**src/rtl/fseq_pkg.sv**
```systemverilog
// Shared types for the fetch sequencer: FSM state encoding and the buffered
// instruction-pair entry.
package fseq_pkg;
    localparam int PC_W = 9;
    localparam int IR_W = 16;

    typedef enum logic [1:0] {
        S_IDLE    = 2'd0,
        S_REQ     = 2'd1,
        S_DISCARD = 2'd2,
        S_FULL    = 2'd3
    } state_t;

    typedef struct packed {
        logic [PC_W-1:0] pc;
        logic            odd;
        logic [IR_W-1:0] ir0;
        logic [IR_W-1:0] ir1;
    } pair_entry_t;
endpackage

```
**src/rtl/fseq_pair_fifo.sv**
```systemverilog
// DEPTH-entry FIFO of fetched instruction pairs; head is read combinationally.
// Flush empties the FIFO on the next edge and overrides push/pop.
module fseq_pair_fifo import fseq_pkg::*; #(
    parameter int DEPTH = 2
) (
    input  logic                     clk,
    input  logic                     rst,
    input  logic                     push,
    input  logic                     pop,
    input  logic                     flush,
    input  pair_entry_t              push_entry,
    output pair_entry_t              head,
    output logic [$clog2(DEPTH):0]   count,
    output logic                     full,
    output logic                     empty
);
    localparam int AW = $clog2(DEPTH);
    localparam int CW = AW + 1;

    pair_entry_t   mem_q [DEPTH];
    logic [AW-1:0] wr_ptr_q, wr_ptr_d;
    logic [AW-1:0] rd_ptr_q, rd_ptr_d;
    logic [CW-1:0] count_q, count_d;
    logic          do_push, do_pop;

    assign full  = (count_q == CW'(DEPTH));
    assign empty = (count_q == '0);
    assign count = count_q;
    assign head  = mem_q[rd_ptr_q];

    always_comb begin
        do_push  = push && !full && !flush;
        do_pop   = pop && !empty && !flush;
        wr_ptr_d = wr_ptr_q;
        rd_ptr_d = rd_ptr_q;
        count_d  = count_q;
        if (flush) begin
            wr_ptr_d = '0;
            rd_ptr_d = '0;
            count_d  = '0;
        end else begin
            // DEPTH is a power of two, so the pointers wrap on their own.
            if (do_push) wr_ptr_d = wr_ptr_q + AW'(1);
            if (do_pop)  rd_ptr_d = rd_ptr_q + AW'(1);
            count_d = count_q + CW'(do_push) - CW'(do_pop);
        end
    end

    always_ff @(posedge clk or posedge rst) begin
        if (rst) begin
            wr_ptr_q <= '0;
            rd_ptr_q <= '0;
            count_q  <= '0;
        end else begin
            wr_ptr_q <= wr_ptr_d;
            rd_ptr_q <= rd_ptr_d;
            count_q  <= count_d;
        end
    end

    always_ff @(posedge clk) begin
        if (do_push) mem_q[wr_ptr_q] <= push_entry;
    end
endmodule

```
**src/rtl/fetch_sequencer.sv**
```systemverilog
// Fetch controller: owns the even-aligned PC, runs a single-outstanding imem
// handshake, buffers pairs for issue and applies branch redirects.
// Optional stall counter output enabled by defining FSEQ_PERF_EN.
module fetch_sequencer #(
    parameter int DEPTH = 2,
    parameter int PC_W  = 9
) (
    input  logic            clk,
    input  logic            rst,
    output logic            imem_req,
    output logic [PC_W-1:0] imem_addr,
    input  logic            imem_ack,
    input  logic [31:0]     imem_rdata,
    input  logic            redirect_valid,
    input  logic [PC_W-1:0] redirect_pc,
    output logic            fetch_next,
    output logic            issue_valid,
    input  logic            issue_ready,
    output logic [PC_W-1:0] issue_pc,
    output logic [15:0]     p0_ir,
    output logic [15:0]     p1_ir,
    output logic            p0_valid,
    output logic [1:0]      dbg_state
`ifdef FSEQ_PERF_EN
    ,
    output logic [15:0]     perf_stall_cnt
`endif
);
    import fseq_pkg::*;

    localparam int CW = $clog2(DEPTH) + 1;

    state_t          state_q, state_d;
    logic [PC_W-1:0] pc_q, pc_d;
    logic [PC_W-1:0] pend_q, pend_d;
    logic            odd_q, odd_d;
    logic            push, pop, flush;
    logic [CW-1:0]   count, count_after;
    logic            full, empty;
    pair_entry_t     push_entry, head;
    logic [PC_W-1:0] tgt;

    // imem: imem_req/imem_addr hold until the cycle imem_ack is seen; issue: a pair
    // transfers on any cycle where issue_valid && issue_ready.
    assign pop         = !empty && issue_ready;
    assign count_after = count + CW'(1) - CW'(pop);
    assign tgt         = redirect_valid ? redirect_pc : pend_q;

    always_comb begin
        push_entry.pc  = pc_q;
        push_entry.odd = odd_q;
        push_entry.ir0 = imem_rdata[15:0];
        push_entry.ir1 = imem_rdata[31:16];
    end

    always_comb begin
        state_d  = state_q;
        pc_d     = pc_q;
        odd_d    = odd_q;
        pend_d   = pend_q;
        imem_req = 1'b0;
        push     = 1'b0;
        flush    = 1'b0;
        case (state_q)
            S_IDLE: begin
                state_d = S_REQ;
                if (redirect_valid) begin
                    flush = 1'b1;
                    pc_d  = {redirect_pc[PC_W-1:1], 1'b0};
                    odd_d = redirect_pc[0];
                end
            end
            S_REQ: begin
                imem_req = 1'b1;
                if (redirect_valid) begin
                    flush = 1'b1;
                    if (imem_ack) begin
                        pc_d  = {redirect_pc[PC_W-1:1], 1'b0};
                        odd_d = redirect_pc[0];
                    end else begin
                        pend_d  = redirect_pc;
                        state_d = S_DISCARD;
                    end
                end else if (imem_ack && !full) begin
                    push  = 1'b1;
                    pc_d  = pc_q + PC_W'(2);
                    odd_d = 1'b0;
                    if (count_after == CW'(DEPTH)) state_d = S_FULL;
                end
            end
            S_DISCARD: begin
                // Old address stays on the bus; its data is dropped when it lands.
                imem_req = 1'b1;
                if (redirect_valid) begin
                    flush  = 1'b1;
                    pend_d = redirect_pc;
                end
                if (imem_ack) begin
                    pc_d    = {tgt[PC_W-1:1], 1'b0};
                    odd_d   = tgt[0];
                    state_d = S_REQ;
                end
            end
            S_FULL: begin
                if (redirect_valid) begin
                    flush   = 1'b1;
                    pc_d    = {redirect_pc[PC_W-1:1], 1'b0};
                    odd_d   = redirect_pc[0];
                    state_d = S_REQ;
                end else if (pop) begin
                    state_d = S_REQ;
                end
            end
            default: state_d = S_IDLE;
        endcase
    end

    always_ff @(posedge clk or posedge rst) begin
        if (rst) begin
            state_q <= S_IDLE;
            pc_q    <= '0;
            odd_q   <= 1'b0;
            pend_q  <= '0;
        end else begin
            state_q <= state_d;
            pc_q    <= pc_d;
            odd_q   <= odd_d;
            pend_q  <= pend_d;
        end
    end

    fseq_pair_fifo #(.DEPTH(DEPTH)) u_fifo (
        .clk        (clk),
        .rst        (rst),
        .push       (push),
        .pop        (pop),
        .flush      (flush),
        .push_entry (push_entry),
        .head       (head),
        .count      (count),
        .full       (full),
        .empty      (empty)
    );

    assign imem_addr   = {pc_q[PC_W-1:1], 1'b0};
    assign fetch_next  = push;
    assign issue_valid = !empty;
    assign issue_pc    = head.pc;
    assign p0_ir       = head.ir0;
    assign p1_ir       = head.ir1;
    assign p0_valid    = empty ? 1'b1 : !head.odd;
    assign dbg_state   = state_q;

`ifdef FSEQ_PERF_EN
    logic [15:0] perf_cnt_q, perf_cnt_d;

    always_comb begin
        perf_cnt_d = perf_cnt_q;
        if (((state_q == S_FULL) || (empty && state_q != S_IDLE)) && perf_cnt_q != 16'hFFFF)
            perf_cnt_d = perf_cnt_q + 16'd1;
    end

    always_ff @(posedge clk or posedge rst) begin
        if (rst) perf_cnt_q <= '0;
        else     perf_cnt_q <= perf_cnt_d;
    end

    assign perf_stall_cnt = perf_cnt_q;
`endif
endmodule

```
**config.mk**
```make
export PLATFORM = asap7
export DESIGN_NAME = fetch_sequencer
export DESIGN_NICKNAME = d
export VERILOG_FILES = /design/src/rtl/fseq_pkg.sv /design/src/rtl/fseq_pair_fifo.sv /design/src/rtl/fetch_sequencer.sv
export SDC_FILE = /design/constraint.sdc
export NUM_CORES = 1
export LEC_CHECK = 0
export BUFFER_PORTS_ARGS = -buffer_cell BUFx2_ASAP7_75t_R
export CORE_MARGIN = 1
export CORE_UTILIZATION = 45
export CORNER = BC
export DETAILED_ROUTE_END_ITERATION = 8
export PLACE_DENSITY = 0.67
export SKIP_LAST_GASP = 1
export SYNTH_ARGS = -nofsm -noshare
export SYNTH_HDL_FRONTEND = slang
export SYNTH_SLANG_ARGS = --single-unit
```
**constraint.sdc**
```tcl
# times in ps, capacitances in fF
create_clock -name clk -period 260 [get_ports clk]
set_clock_uncertainty 15 [all_clocks]
set_input_delay 13 -clock clk [delete_from_list [all_inputs] [get_ports clk]]
set_output_delay 13 -clock clk [all_outputs]
set_load 2 [all_outputs]
```
**asap7_excerpts/config.mk**
```make
# From asap7/config.mk (excerpt)
# A value set with ?= is a default, which the design's own settings replace.
export DONT_USE_CELLS          = *x1p*_ASAP7* *xp*_ASAP7*
export DONT_USE_CELLS          += SDF* ICG*
export IO_PLACER_H             ?= M4
export IO_PLACER_V             ?= M5
export MIN_ROUTING_LAYER       ?= M2
export MIN_CLK_ROUTING_LAYER   ?= M4
export MAX_ROUTING_LAYER       ?= M7
```
**asap7_excerpts/tech.lef**
```lef
# From asap7/lef/asap7_tech_1x_201209.lef (excerpt)
LAYER M1
  TYPE ROUTING ;
  DIRECTION VERTICAL ;
  PITCH 0.036 ;
  WIDTH 0.018 ;
END M1
LAYER M2
  TYPE ROUTING ;
  DIRECTION HORIZONTAL ;
  WIDTH 0.018 ;
  PITCH 0.045 0.036 ;
END M2
LAYER M3
  TYPE ROUTING ;
  DIRECTION VERTICAL ;
  PITCH 0.036 ;
  WIDTH 0.018 ;
END M3
LAYER M4
  TYPE ROUTING ;
  DIRECTION HORIZONTAL ;
  PITCH 0.048 ;
  WIDTH 0.024 ;
END M4
LAYER M5
  TYPE ROUTING ;
  DIRECTION VERTICAL ;
  PITCH 0.048 ;
  WIDTH 0.024 ;
END M5
LAYER M6
  TYPE ROUTING ;
  DIRECTION HORIZONTAL ;
  PITCH 0.064 ;
  WIDTH 0.032 ;
END M6
LAYER M7
  TYPE ROUTING ;
  DIRECTION VERTICAL ;
  PITCH 0.064 ;
  WIDTH 0.032 ;
  TYPE ROUTING ;
  DIRECTION VERTICAL ;
END M7
# From asap7/lef/asap7sc7p5t_28_R_1x_220121a.lef (excerpt)
SITE asap7sc7p5t
  CLASS CORE ;
  SIZE 0.054 BY 0.270 ;
END asap7sc7p5t
```
**asap7_excerpts/setRC.tcl**
```tcl
# From asap7/setRC.tcl (excerpt)
# Resistance in kohm and capacitance in fF, per um of wire. Final timing uses extracted values instead.
set_layer_rc -layer M2 -resistance 4.62311E-02 -capacitance 1.84542E-01
set_layer_rc -layer M3 -resistance 3.63251E-02 -capacitance 1.53955E-01
set_layer_rc -layer M4 -resistance 2.03083E-02 -capacitance 1.89434E-01
set_layer_rc -layer M5 -resistance 1.93005E-02 -capacitance 1.71593E-01
set_layer_rc -layer M6 -resistance 1.18619E-02 -capacitance 1.76146E-01
set_layer_rc -layer M7 -resistance 1.25311E-02 -capacitance 1.47030E-01
set_wire_rc -signal -resistance 3.23151E-02 -capacitance 1.73323E-01
set_wire_rc -clock -resistance 5.13971E-02 -capacitance 1.44549E-01
```
**asap7_excerpts/cells.lib**
```liberty
/* Excerpt of the cell library that the flow read, with its values unchanged. It holds, for a
   selection of cell families, the type with the most total area after synthesis of the first run.
   Some cells of the worst setup path after synthesis of the first run are included. Delay tables
   are given for some arcs of that path. Where several tables fit an arc's edges, the slowest sets
   its delay; tables that set no delay on this path are left out. The other tables are samples, cut
   to their first index points. Units and nominal conditions, the same in each file, are given once.
   Everything else is left out. */
/* asap7/lib/NLDM/asap7sc7p5t_AO_RVT_FF_nldm_211120.lib.gz */
library (asap7sc7p5t_AO_RVT_FF_nldm_211120) {
  delay_model : table_lookup;
  capacitive_load_unit (1,ff);
  leakage_power_unit : "1pW";
  time_unit : "1ps";
  voltage_unit : "1V";
  nom_temperature : 0;
  nom_voltage : 0.77;
  operating_conditions (PVT_0P77V_0C) {
    process : 1;
    temperature : 0;
    voltage : 0.77;
  }
  lu_table_template (delay_template_7x7_x1) {
    variable_1 : input_net_transition;
    variable_2 : total_output_net_capacitance;
  }
  cell (AO21x1_ASAP7_75t_R) {
    area : 0.08748;
    leakage_power () {
      value : 82.0151;
    }
    pin (Y) {
      direction : output;
      function : "(A1 * A2) + (B)";
    }
    pin (A1) {
      direction : input;
      capacitance : 0.620008;
    }
    pin (A2) {
      direction : input;
      capacitance : 0.634173;
    }
    pin (B) {
      direction : input;
      capacitance : 0.634463;
    }
  }
  cell (AO21x2_ASAP7_75t_R) {
    area : 0.10206;
    pin (Y) {
      direction : output;
      function : "(A1 * A2) + (B)";
      timing () {
        related_pin : "B";
        timing_sense : positive_unate;
        timing_type : combinational;
        when : "(!A1 * A2)";
        cell_rise (delay_template_7x7_x1) {
          index_1 ("5, 10, 20, 40, 80, 160, 320");
          index_2 ("1.44, 2.88, 5.76, 11.52, 23.04, 46.08, 92.16");
          values ( \
            "11.8225, 14.0856, 18.1421, 25.875, 41.1293, 71.5359, 132.269", \
            "13.3961, 15.6574, 19.7166, 27.4601, 42.7185, 73.1292, 133.864", \
            "15.9764, 18.2653, 22.3374, 30.0745, 45.3483, 75.7634, 136.507", \
            "19.4953, 21.8314, 25.9568, 33.7272, 49.038, 79.4501, 140.198", \
            "23.9711, 26.4113, 30.6222, 38.3914, 53.7344, 84.267, 144.957", \
            "29.3924, 32.0813, 36.4641, 44.2767, 59.5077, 89.9553, 150.651", \
            "35.201, 38.3243, 43.0847, 51.0984, 66.3452, 96.8847, 157.531" \
          );
        }
      }
    }
    pin (A1) {
      direction : input;
      capacitance : 0.619635;
    }
    pin (A2) {
      direction : input;
      capacitance : 0.635558;
    }
    pin (B) {
      direction : input;
      capacitance : 0.635811;
    }
  }
}
/* asap7/lib/NLDM/asap7sc7p5t_INVBUF_RVT_FF_nldm_220122.lib.gz */
library (asap7sc7p5t_INVBUF_RVT_FF_nldm_211120) {
  lu_table_template (delay_template_7x7_x1) {
    variable_1 : input_net_transition;
    variable_2 : total_output_net_capacitance;
  }
  cell (BUFx6f_ASAP7_75t_R) {
    area : 0.1458;
    pin (Y) {
      direction : output;
      function : "A";
      timing () {
        related_pin : "A";
        timing_sense : positive_unate;
        timing_type : combinational;
        cell_fall (delay_template_7x7_x1) {
          index_1 ("5, 10, 20, 40, 80, 160, 320");
          index_2 ("2.88, 5.76, 11.52, 23.04, 46.08, 92.16, 184.32");
          values ( \
            "11.6621, 13.293, 16.0337, 20.8956, 30.1405, 48.369, 84.7359", \
            "13.3651, 14.9841, 17.745, 22.5971, 31.841, 50.0699, 86.4332", \
            "16.4406, 18.0847, 20.795, 25.6444, 34.9128, 53.1437, 89.5148", \
            "20.8547, 22.59, 25.426, 30.38, 39.6808, 57.9089, 94.2168", \
            "27.0463, 28.9333, 31.9833, 37.1106, 46.4456, 64.7215, 101.006", \
            "35.7222, 37.8226, 41.1084, 46.4533, 55.8543, 74.0139, 110.301", \
            "48.2373, 50.5824, 54.2681, 60.1279, 69.7688, 87.9994, 124.265" \
          );
        }
      }
    }
    pin (A) {
      direction : input;
      capacitance : 1.33316;
    }
  }
}
/* asap7/lib/NLDM/asap7sc7p5t_SIMPLE_RVT_FF_nldm_211120.lib.gz */
library (asap7sc7p5t_SIMPLE_RVT_FF_nldm_250407) {
  lu_table_template (delay_template_7x7) {
    variable_1 : input_net_transition;
    variable_2 : total_output_net_capacitance;
  }
  power_lut_template (power_template_7x7) {
    variable_1 : input_transition_time;
    variable_2 : total_output_net_capacitance;
  }
  cell (AND2x2_ASAP7_75t_R) {
    area : 0.08748;
    cell_leakage_power : 91.3895;
    leakage_power () {
      value : 91.3895;
    }
    pin (Y) {
      direction : output;
      function : "(A * B)";
      internal_power () {
        related_pin : "B";
        rise_power (power_template_7x7) {
          index_1 ("5, 10, 20");
          index_2 ("1.44, 2.88, 5.76");
          values ( \
            "0.577474, 0.596758, 0.615319", \
            "0.568742, 0.585598, 0.606037", \
            "0.557753, 0.568179, 0.590072" \
          );
        }
      }
    }
    pin (A) {
      direction : input;
      capacitance : 0.565527;
    }
    pin (B) {
      direction : input;
      capacitance : 0.577011;
    }
  }
  cell (AND3x1_ASAP7_75t_R) {
    area : 0.08748;
    pin (Y) {
      direction : output;
      function : "(A * B * C)";
      timing () {
        related_pin : "C";
        timing_sense : positive_unate;
        timing_type : combinational;
        cell_rise (delay_template_7x7) {
          index_1 ("5, 10, 20, 40, 80, 160, 320");
          index_2 ("0.72, 1.44, 2.88, 5.76, 11.52, 23.04, 46.08");
          values ( \
            "17.1344, 19.7394, 24.1915, 32.1907, 47.435, 77.6336, 137.918", \
            "17.804, 20.4043, 24.8589, 32.8505, 48.1122, 78.3154, 138.603", \
            "19.0026, 21.6116, 26.0782, 34.0846, 49.3432, 79.5548, 139.834", \
            "20.7297, 23.4116, 27.9541, 36.0842, 51.4143, 81.6178, 141.896", \
            "23.4045, 26.1564, 30.7353, 38.9204, 54.353, 84.6764, 144.965", \
            "27.0181, 29.9648, 34.7576, 43.1155, 58.604, 88.9535, 149.403", \
            "31.4445, 34.7351, 39.9432, 48.6956, 64.5387, 95.1238, 155.654" \
          );
        }
      }
    }
    pin (A) {
      direction : input;
      capacitance : 0.653322;
    }
    pin (B) {
      direction : input;
      capacitance : 0.612447;
    }
    pin (C) {
      direction : input;
      capacitance : 0.645417;
    }
  }
}
/* asap7/lib/NLDM/asap7sc7p5t_SEQ_RVT_FF_nldm_220123.lib */
library (asap7sc7p5t_SEQ_RVT_FF_nldm_220123) {
  power_lut_template (passive_power_template_7x1) {
    variable_1 : input_transition_time;
  }
  cell (DFFHQNx1_ASAP7_75t_R) {
    area : 0.2916;
    leakage_power () {
      value : 150.698;
    }
    pin (QN) {
      direction : output;
      function : "IQN";
    }
    pin (CLK) {
      direction : input;
      capacitance : 0.52201;
      internal_power () {
        when : "(!D * !QN)";
        fall_power (passive_power_template_7x1) {
          index_1 ("5, 10");
          values ( \
            "0.729938, 0.724046" \
          );
        }
      }
    }
    pin (D) {
      direction : input;
      capacitance : 0.62135;
    }
    ff (IQN,IQNN) {
      clocked_on : "CLK";
      next_state : "!D";
    }
  }
}
```
# Cells and area after synthesis of the first run, for the excerpt's cell types

Instances and area:

| library cell                  | number | area of all instances (um^2) |
|---|---|---|
| DFFHQNx1                      | 82     | 23.911 |
| AND2x2                        | 62     | 5.424 |
| AO21x1                        | 61     | 5.336 |
| AO21x2                        | 21     | 2.143 |
| BUFx6f                        | 9      | 1.312 |
| AND3x1                        | 11     | 0.962 |
| types not in the excerpt (35) | 346    | 39.118 |
| all cells                     | 592    | 78.207 |

# Slew, load and delay along the worst setup path after synthesis of the first run

OpenSTA, ideal clock, no wires.

Path kind: reg2reg
Launch clock arrival: 0.0 ps

Arcs:

| library cell | pins      | transitions  | input transition (ps) | load capacitance (fF) | cell delay (ps) |
|---|---|---|---|---|---|
| DFFASRHQNx1  | CLK -> QN | rise -> fall | 0.0                   | 1.33                  | 38.3 |
| BUFx6f       | A -> Y    | fall -> fall | 18.3                  | 7.03                  | 18.2 |
| INVx2        | A -> Y    | fall -> rise | 9.7                   | 2.40                  | 7.7 |
| OA21x2       | A2 -> Y   | rise -> rise | 9.6                   | 4.58                  | 21.6 |
| AND3x1       | C -> Y    | rise -> rise | 17.8                  | 1.33                  | 21.0 |
| BUFx6f       | A -> Y    | rise -> rise | 13.0                  | 6.93                  | 15.8 |
| BUFx3        | A -> Y    | rise -> rise | 10.4                  | 5.76                  | 17.8 |
| AND2x2       | B -> Y    | rise -> rise | 14.7                  | 0.63                  | 15.8 |
| AO21x2       | B -> Y    | rise -> rise | 6.2                   | 0.62                  | 10.9 |

Arrival time: 167.0 ps
Required time: 230.0 ps
Setup slack: 63.0 ps

==> reports/summary.txt, run 1 <==
status - finished clean
Worst Hold Class - input port to flop
Final ANT Viol Nets - 0
slowest stage cell, crit path - DFFASRHQNx1
grt total ovfl - 0
port bufs - 99
Synth warnings - 1
Fin Setup TNS - 0 ps
Pleak - 57.9 nW
CTS resizes - 0
RSZ-0062 raised after global routing - false
period utilization - 94.3%
hold buffers post-CTS - 160
main area contributors after synthesis - DFFHQNx1 31%, DFFASRHQNx1 12%, AND2x2 6.9%
GRT busiest layer - M2
sequential fraction of the synthesis area - 42.2%
share of post-route cells with drive strength above 1 - 52.1%
syn avg cell area - 0.132 um^2
post-CTS setup buffers - 0
Top Family by Delay on Critical Path - buffers and inverters
Startpoint Class - flop
DP HPWL - 1080 um
element type at the critical path end - primary output
CP max FO - 69
Fill cells - 900
Placer Congestion - 0.548
Worst path max stage delay - 48 ps
Sequential Area - 33.0 um^2
crit path kind - flop to primary output
pwr/cell area - 29500 mW/mm^2
final setup fails - 0
peak supply drop - 6.76 mV
All-Layer GR Usage - 8.80%
Layout Area Growth over Synthesis - 28.7%
diode count - 0
instance area at placement - 85.9 um^2
Crit path required time - 232 ps
commonest non-fill, non-tap cell in the layout - BUFx2
Initial Util - 46.0%
root buffer cell - BUFx4
Cell Rows - 48
DR DRC count - 0
cells along the critical path - BUFx6f -> AND2x2 -> AOI21x1 -> BUFx2
M4 GRT Util - 1.95%
Tmin final - 245 ps
f_max - 4.08 GHz
number of CTS-inserted buffers - 9
H-tree lvl count - 3
Multi-input gate area - 37.8 um^2
grt M2 use - 20.3%
Post-synth ARST share - 22.6%
DR vias - 6082
mapped cell area - 78.2 um^2
relative slew slack - 49.4%
CTS clk-pin slew, worst paths - 23 ps
WL per Instance - 1.70 um
MaxCap Viol Count - 0
Num Clock Sinks - 106
library cells used by synthesis - 41
area leader, netlist - DFFHQNx1
CP bufs+invs - 2
Max Slew Vio Count - 0
most frequent cells in the layout - 278 x BUFx2, 82 x DFFHQNx1, 62 x AND2x2
Syn Inst Count - 592
vias in the first global route - 5835
first-pass GRT wire length - 2670 um
Die Area - 231 um^2
largest net degree at the start of global routing - 70
DRT iter0 DRCs - 108
die width - 15.2 um
synthesis-stage register bit count - 106
final instance area - 101 um^2
Via density - 6.25
WL final - 1660 um
Synth top area share - 30.6%
core region area - 170 um^2
data arrival time of the worst path - 217 ps
M3 global-route usage - 17.9%
worst skew pair latency - 50 ps
Die Height - 15.2 um
Final Hold Viols - 0
Nets - 919
number of I/O pins - 102
drt pass-1 iters - 4
dominant synthesized flop cell - DFFHQNx1
clock buffer depth - 2
CTS tree - done
worst slew pin tran - 162 ps
cells by family after synthesis:
group	Yosys count	synth area share, %
other cells	2	0.112
compound gates	193	25.9
xor+xnor	3	0.615
simple gates	189	21.8
buf+inv	99	9.38
flops	106	42.2
area by class of cell:
class                           count  area share [%]
Timing Repair Buffer              290            21.5
Clock inverter                      3           0.275
Inverter                           55            2.48
Tap cell                           96            2.78
Tie cell                           26            1.13
Clock buffer                       12            1.49
Sequential cell                   106            32.8
Multi-Input combinational cell    385            37.5
metal layers:
metal  wire length (um)  part of all wire [%]  vias up
M1                    -                     -     2485
M2                  650                    39     3193
M3                  813                    49      331
M4                  138                   8.3       73
M5                   52                   3.1        0
M6                    0                     0        0
M7                    0                     0        -
sequential cells by signal, indices dropped and copies added, names as in the netlist:
| register | count |
|---|---|
| u_fifo.count | 2 |
| odd_q | 1 |
| u_fifo.mem_q | 82 |
| u_fifo.wr_ptr_q | 1 |
| pc_q | 8 |
| pend_q | 9 |
| u_fifo.rd_ptr_q | 1 |
| dbg_state | 2 |
path summary, 6_finish.rpt:
| check | from | slack, ps | depth (start not counted) | endpoint |
|---|---|---|---|---|
| setup / recovery | u_fifo.rd_ptr_q | 15 | 4 | p1_ir[10] |
| hold / removal | issue_ready | 2 | 5 | dbg_state[1] |
| setup reg to reg | dbg_state[0] | 19 | 6 | pend_q[3] |
| hold reg to reg | u_fifo.mem_q[0][37] | 20 | 1 | u_fifo.mem_q[0][37] |
| max in group asynchronous | rst | 193 | 4 | pc_q[7] |
| min in group asynchronous | rst | 10 | 4 | pend_q[5] |
metrics by stage:
step / utilization, % / hold slack [ps] / power, W / setup WS (ps) / std cells
finish: 59.2 / 1.76 / 0.00297 / 14.9 / 973
global route: 59.2 / 0.232 / 0.00307 / 6.60 / 973
CTS: 58.4 / -22.5 / 0.00296 / 20.5 / 956
detailed placement: 50.5 / 14.7 / 0.00248 / 32.2 / 781
global placement: 50.5 / 14.5 / 0.00246 / 37.2 / 781
floorplan: - / 1.58 / 0.00225 / 63.0 / 616
worst reg2reg max path, delay by kind of cell (launching register included):
family	cells	stage delay, ps
AND/OR/NAND/NOR	2	51
AO/OA/AOI/OAI	2	66
flip-flops	1	52
buffers and inverters	2	46
power by group:
group	switching, W	internal [W]
combinational	0.000562	0.000740
sequential	0.000213	0.00109
clock	0.000208	0.000153
synth_stat cells, types with 2 or more instances:
library cell	count
DFFHQNx1	82
AND2x2	62
NAND2x1	45
OR2x2	2
BUFx3	12
INVx1	51
OR3x1	9
OAI21x1	2
NAND2x2	3
BUFx12f	4
AO21x2	21
OA21x2	42
AO32x1	9
NOR2x1	47
OA211x2	7
AO22x1	2
AND4x1	4
OR4x1	2
DFFASRHQNx1	24
AO221x1	4
AOI21x1	37
BUFx6f	9
XNOR2x2	2
OAI22x1	3
AO22x2	2
BUFx2	18
AO21x1	61
INVx2	3
AND3x1	11
(Power assumes the default switching activity.)
==> inputs of run 2 (changes only) <==
- ABC_AREA: default -> 1
==> run 2 against run 1 <==
Die area is 1.2% higher. Global-route usage is 0.067 points lower. Design area is 6.7% higher. Critical path type unchanged. Largest power group is now combinational cells.
==> reports/summary.txt, run 2 <==
Placed Cells - 776 (-0.64%)
Min-Delay Endpoint - pc_q[4]
Syn Inst Count - 577 (-2.5%)
DP HPWL - 1090 um (+0.77%)
CP max FO - 27 (-61%)
largest net degree at the start of global routing - 45 (-36%)
worst slew pin tran - 166 ps (+4.11 ps)
slowest stage cell, crit path - DFFASRHQNx1
drt pass-1 iters - 3 (-1)
post-CTS setup buffers - 0 (unchanged)
Placer Congestion - 0.548 (about the same)
status - finished clean
All-Layer GR Usage - 8.74% (-0.067 points)
CTS tree - done
port bufs - 99 (unchanged)
Cell Rows - 48 (unchanged)
Fill cells - 841 (-6.6%)
Synth top area share - 30.2% (-0.42 points)
Final Hold Viols - 0 (unchanged)
Top Family by Delay on Critical Path - buffers and inverters
Startpoint Class - flop
CTS clk-pin slew, worst paths - 23 ps (about the same)
crit path kind - flop to primary output
synthesis-stage register bit count - 106 (unchanged)
WL final - 1670 um (+0.79%)
relative slew slack - 48.1% (-1.3 points)
mapped cell area - 79.3 um^2 (+1.4%)
worst hold path depth - 7 (+2)
largest registers - u_fifo.mem_q: 82 flops, pend_q: 9 flops, pc_q: 8 flops
sequential fraction of the synthesis area - 41.6% (-0.58 points)
Post-synth top cells - 100 x AOI21x1, 82 x DFFHQNx1, 72 x NOR2x1
RSZ-0062 raised after global routing - false
Layout Area Growth over Synthesis - 35.3%
peak supply drop - 6.74 mV (-0.20%)
library cells used by synthesis - 30 (-27%)
vias in the first global route - 5889 (+0.93%)
Num Clock Sinks - 106 (unchanged)
Post-Layout Cell Count - 1014 (+4.2%)
cells along the critical path - INVx2 -> BUFx6f -> AOI21x1 -> BUFx2
Final ANT Viol Nets - 0 (unchanged)
DR DRC count - 0 (unchanged)
M4 WL post-DR - 118 um (-14%)
diode count - 0 (unchanged)
main area contributors after synthesis - DFFHQNx1 30%, AOI21x1 15%, DFFASRHQNx1 11%
clock buffer depth - 2 (unchanged)
DR vias - 6186 (+1.7%)
element type at the critical path end - primary output
CP bufs+invs - 3 (+1)
worst reg2reg path startpoint - dbg_state[1]
worst skew pair latency - 50 ps (about the same)
Nets - 959 (+4.4%)
Fin Setup TNS - 0 ps (unchanged)
number of cells on the worst reg-to-reg path - 8 (+2)
Synth warnings - 1 (unchanged)
number of CTS-inserted buffers - 9 (unchanged)
grt total ovfl - 0 (unchanged)
M3 WL - 849 um (+4.4%)
Final Total Pwr - 0.00333 W (+12%)
Die Area - 233 um^2 (+1.2%)
number of I/O pins - 102 (unchanged)
DRT iter0 DRCs - 67 (-38%)
r2r setup slk - 14 ps (-4 ps)
root buffer cell - BUFx4
H-tree lvl count - 3 (unchanged)
final setup fails - 0 (unchanged)
CTS resizes - 0 (unchanged)
count leader, synth - AOI21x1
die width - 15.3 um (+0.60%)
flip-flop count of the largest register after layout - 82 (unchanged)
Pleak - 63.7 nW (+10%)
Worst Hold Class - input port to flop
reg2reg end - u_fifo.mem_q[1][18]
Die Height - 15.3 um (+0.60%)
dominant synthesized flop cell - DFFHQNx1
share of post-route cells with drive strength above 1 - 50.7% (-1.5 points)
pwr/cell area - 31000 mW/mm^2 (+5.3%)
MaxCap Viol Count - 0 (unchanged)
Crit path required time - 232 ps (about the same)
commonest non-fill, non-tap cell in the layout - BUFx2
first-pass GRT wire length - 2660 um (-0.41%)
syn avg cell area - 0.137 um^2 (+4.0%)
core region area - 171 um^2 (+0.82%)
Post-synth ARST share - 22.6% (unchanged)
area leader, netlist - DFFHQNx1
largest register by flop count - u_fifo.mem_q
M2 WL - 647 um (-0.46%)
f_max - 4.03 GHz (-1.3%)
period utilization - 95.5% (+1.2 points)
Via density - 6.10 (-2.4%)
WL per Instance - 1.64 um (-3.3%)
Initial Util - 46.3% (+0.26 points)
Worst path max stage delay - 49 ps (about the same)
min-delay src - redirect_pc[4]
Max Slew Vio Count - 0 (unchanged)
Tmin final - 248 ps (+3.15 ps)
data arrival time of the worst path - 220 ps (+3 ps)
most frequent cells in the layout - 322 x BUFx2, 100 x AOI21x1, 82 x DFFHQNx1
## run 2: changes by cell type after synthesis, moves of 7 or more
cell     before  now
AO21x1       61   17
INVx1        51   18
NAND2x1      45   62
BUFx3        12    5
AOI21x1      37  100
OA211x2       7    0
AO21x2       21    0
NOR2x1       47   72
OAI21x1       2   29
BUFx2        18   27
AND2x2       62   47
AO32x1        9    0
OR3x1         9    0
## run 2: how the worst max path moves through the flow
stage	from	endpoint	slack, ps	cells after the start
finish	u_fifo.rd_ptr_q	issue_pc[4]	12	4
global route	u_fifo.rd_ptr_q	issue_pc[4]	5	4
CTS	dbg_state[1]	u_fifo.mem_q[1][17]	15	8
detailed placement	dbg_state[0]	odd_q	20	6
global placement	dbg_state[0]	odd_q	22	6
floorplan	dbg_state[0]	pc_q[1]	33	8
## run 2: what timing repair did
item | CTS | global route
endpoints found under the setup margin | 0 | 0
hold buffers | 160 | 62
hold endpoints to repair | 114 | 66
## run 2: per-stage QoR
stage / setup WS (ps) / util, % / hold slack (ps) / instance area, um^2
2_1_floorplan: 33.0 / - / 0.161 / 80.4
6_report: 11.8 / 62.6 / 1.30 / 107
3_3_place_gp: 22.0 / 51.9 / 14.1 / 89.1
3_5_place_dp: 20.0 / 51.9 / 14.5 / 89.1
4_1_cts: 15.0 / 60.0 / -27.8 / 103
5_1_grt: 4.80 / 62.6 / 0.865 / 107
## run 2: report_power, final
group          internal, W  total (W)  switching [W]
Combinational     0.000808    0.00159       0.000782
Sequential         0.00110    0.00134       0.000237
Clock             0.000189   0.000399       0.000211
## run 2: logic make-up after synthesis
family | after synthesis | share of synthesized area (%)
XOR/XNOR | 3 | 0.607
AND/OR/NAND/NOR | 204 | 23.8
flip-flops | 106 | 41.6
AO/OA/AOI/OAI | 197 | 27.9
other | 2 | 0.110
buffers and inverters | 65 | 6.01
## run 2: layer usage
| metal | global-route usage [%] | part of all wire (%) |
|---|---|---|
| M3 | 18.1 | 51 |
| M5 | 2.91 | 3.2 |
| M6 | 0 | 0 |
| M4 | 2.39 | 7.1 |
| M2 | 19.0 | 39 |
| M7 | 0 | 0 |
## run 2: layout make-up
class                      count  area, um^2  area share (%)
clock inverter                 2       0.175           0.163
multi-input combinational    404        41.5            38.6
sequential                   106        33.0            30.8
tap                           96        2.80            2.61
inverter                      26        1.39            1.29
timing repair buffer         340        25.5            23.7
clock buffer                  14        1.90            1.77
tie                           26        1.14            1.06
## run 2: tightest hold or removal path: stages
cell and delay [ps]:
BUFx2 10, BUFx2 13, AND2x2 14, OAI21x1 10
OAI21x1 7, AOI21x1 7, AOI21x1 7
==> inputs of run 3 (changes only) <==
- clock period: 260 -> 229 ps (I/O delays scaled with it)
==> run 3 against run 2 <==
The run now ends with setup timing unresolved. Die area did not move. Global-route usage grew 0.19 points. Routed wire length is 2.6% lower. Cell count shrank 3.6%. Core utilization shrank 1.4 points. Clock power increased by 5.5%. Sequential share of layout area grew 0.71 points. Combinational power increased by 11%. Clock-buffer cell count is 1 lower. Sequential power is 13% higher. Non-clock buffer count is 37 lower. Power up 11%.
==> reports/summary.txt, run 3 (same netlist as run 2, synthesis figures left out) <==
largest net degree at the start of global routing - 45 (unchanged)
share of post-route cells with drive strength above 1 - 48.6% (-2.1 points)
M2 WL - 618 um (-4.5%)
Setup WS post-layout - -0.144 ps (-11.9 ps)
Crit path required time - 203 ps (-29 ps)
clock buffer depth - 2 (unchanged)
worst reg2reg path startpoint - dbg_state[1]
Sw Ratio - 37.4% (+0.50 points)
Startpoint Class - flop
period utilization - 100%
f_max - 4.36 GHz
DR vias - 6063 (-2.0%)
drt pass-1 iters - 3 (unchanged)
power share of the clock group - 11.4% (-0.6 points)
element type at the critical path end - primary output
All-Layer GR Usage - 8.93% (+0.19 points)
combinational power share - 47.6% (-0.2 points)
DP HPWL - 1110 um (+2.1%)
DRT iter0 DRCs - 48 (-28%)
MaxCap Viol Count - 0 (unchanged)
most frequent cells in the layout - 274 x BUFx2, 100 x AOI21x1, 82 x DFFHQNx1
min-delay src - redirect_valid
RSZ-0062 raised after global routing - true
relative slew slack - 49.0% (+0.91 points)
crit path kind - flop to primary output
Die Area - 233 um^2 (unchanged)
cells along the critical path - BUFx6f -> AND2x2 -> AOI21x1 -> BUFx2
WL per Instance - 1.66 um (+1.0%)
Pleak - 61.5 nW (-3.4%)
Worst path max stage delay - 54 ps (+5 ps)
slowest stage cell, crit path - DFFASRHQNx1
number of CTS-inserted buffers - 9 (unchanged)
root buffer cell - BUFx4
Fill cells - 893 (+6.2%)
utilization after layout - 61.2% (-1.4 points)
DR DRC count - 0 (unchanged)
Cell Rows - 48 (unchanged)
total net switching power - 0.00139 W (+13%)
CTS tree - done
pwr/cell area - 35300 mW/mm^2 (+14%)
CTS clk-pin slew, worst paths - 24 ps (about the same)
commonest non-fill, non-tap cell in the layout - BUFx2
status - finished, violations left
Tmin final - 229 ps
Worst Hold Class - input port to flop
core region area - 171 um^2 (unchanged)
CP max FO - 44 (+63%)
Layout Area Growth over Synthesis - 32.3%
data arrival time of the worst path - 203 ps (-18 ps)
violated checks - setup timing
Pint - 0.00232 W (+10%)
Final ANT Viol Nets - 0 (unchanged)
grt total ovfl - 0 (unchanged)
Die Height - 15.3 um (unchanged)
largest registers - u_fifo.mem_q: 82 flops, pend_q: 9 flops, pc_q: 8 flops
vias in the first global route - 5993 (+1.8%)
part of the power in registers - 41.0% (+0.7 points)
peak supply drop - 7.39 mV (+9.5%)
Final Total Pwr - 0.00371 W (+11%)
Final Hold Viols - 0 (unchanged)
die width - 15.3 um (unchanged)
flip-flop count of the largest register after layout - 82 (unchanged)
number of I/O pins - 102 (unchanged)
H-tree lvl count - 3 (unchanged)
first-pass GRT wire length - 2730 um (+2.6%)
M3 WL - 826 um (-2.7%)
diode count - 0 (unchanged)
Initial Util - 46.3% (unchanged)
port bufs - 99 (unchanged)
final setup fails - 2 (+2)
Nets - 922 (-3.9%)
worst skew pair latency - 51 ps (about the same)
Placer Congestion - 0.532 (-2.9%)
Num Clock Sinks - 106 (unchanged)
WL final - 1620 um (-2.6%)
M4 WL post-DR - 114 um (-3.4%)
Max Slew Vio Count - 0 (unchanged)
largest register by flop count - u_fifo.mem_q
Via density - 6.21 (+1.7%)
worst slew pin tran - 163 ps (-2.91 ps)
crit path from - u_fifo.rd_ptr_q
Fin Setup TNS - -0.238 ps (-0.238 ps)
==> run 3: final timing paths <==
| kind | endpoint | cells past startpoint | slack, ps |
|---|---|---|---|
| setup reg to reg | u_fifo.mem_q[0][20] | 7 | 5 |
| setup / recovery | issue_pc[4] | 4 | -0.1 |
| hold / removal | dbg_state[0] | 4 | 1 |
| min in group asynchronous | u_fifo.count[1] | 4 | 11 |
| max in group asynchronous | pend_q[1] | 4 | 164 |
| hold reg to reg | u_fifo.mem_q[1][32] | 1 | 21 |
==> run 3: final cells by class <==
type,count,area (um^2),share of cell area [%]
Clock buffer,13,1.57,1.50
Clock inverter,3,0.277,0.264
Inverter,26,1.40,1.33
Multi-Input combinational cell,404,41.5,39.5
Sequential cell,106,33.0,31.5
Tap cell,96,2.80,2.67
Tie cell,26,1.14,1.08
Timing Repair Buffer,303,23.3,22.2
==> run 3: critical path, delay by kind of cell (launching register included) <==
| kind | cells | cell delay, ps |
|---|---|---|
| AOI/OAI and AO/OA | 1 | 9 |
| buffers and inverters | 2 | 42 |
| DFF | 1 | 54 |
| and+or+nand+nor | 1 | 29 |
==> run 3: power by group through the flow <==
stage                     registers [W]  logic (W)  clock network, W
after floorplan                 0.00152    0.00134                 0
after global placement          0.00154    0.00164                 0
after detailed placement        0.00155    0.00166                 0
after CTS                       0.00152    0.00176          0.000426
after global routing            0.00154    0.00185          0.000444
final                           0.00152    0.00176          0.000421
==> run 3: through the flow <==
stage               setup slack, ps  hold slack, ps  cells  area (um^2)
floorplan                      2.05           -1.39    601         80.4
global placement               2.41            12.6    781         89.7
detailed placement           -0.519            12.9    781         89.7
CTS                           0.744           -23.5    965          104
global route                  -4.84           0.530    977          105
finish                       -0.144            1.27    977          105
==> run 3: what timing repair did <==
action                                 CTS  global route
gates resized for setup                  2             4
setup buffers                            5             2
gates cloned                             0             0
setup endpoints to repair               29            52
pin swaps                                1             1
endpoints found under the hold margin  114            29
hold buffers                           163            10
==> run 3: layer usage <==
metal	part of all wire [%]	GRT usage, %
M4	7.0	2.06
M7	0	0
M5	3.9	3.09
M2	38	19.4
M3	51	18.8
M6	0	0
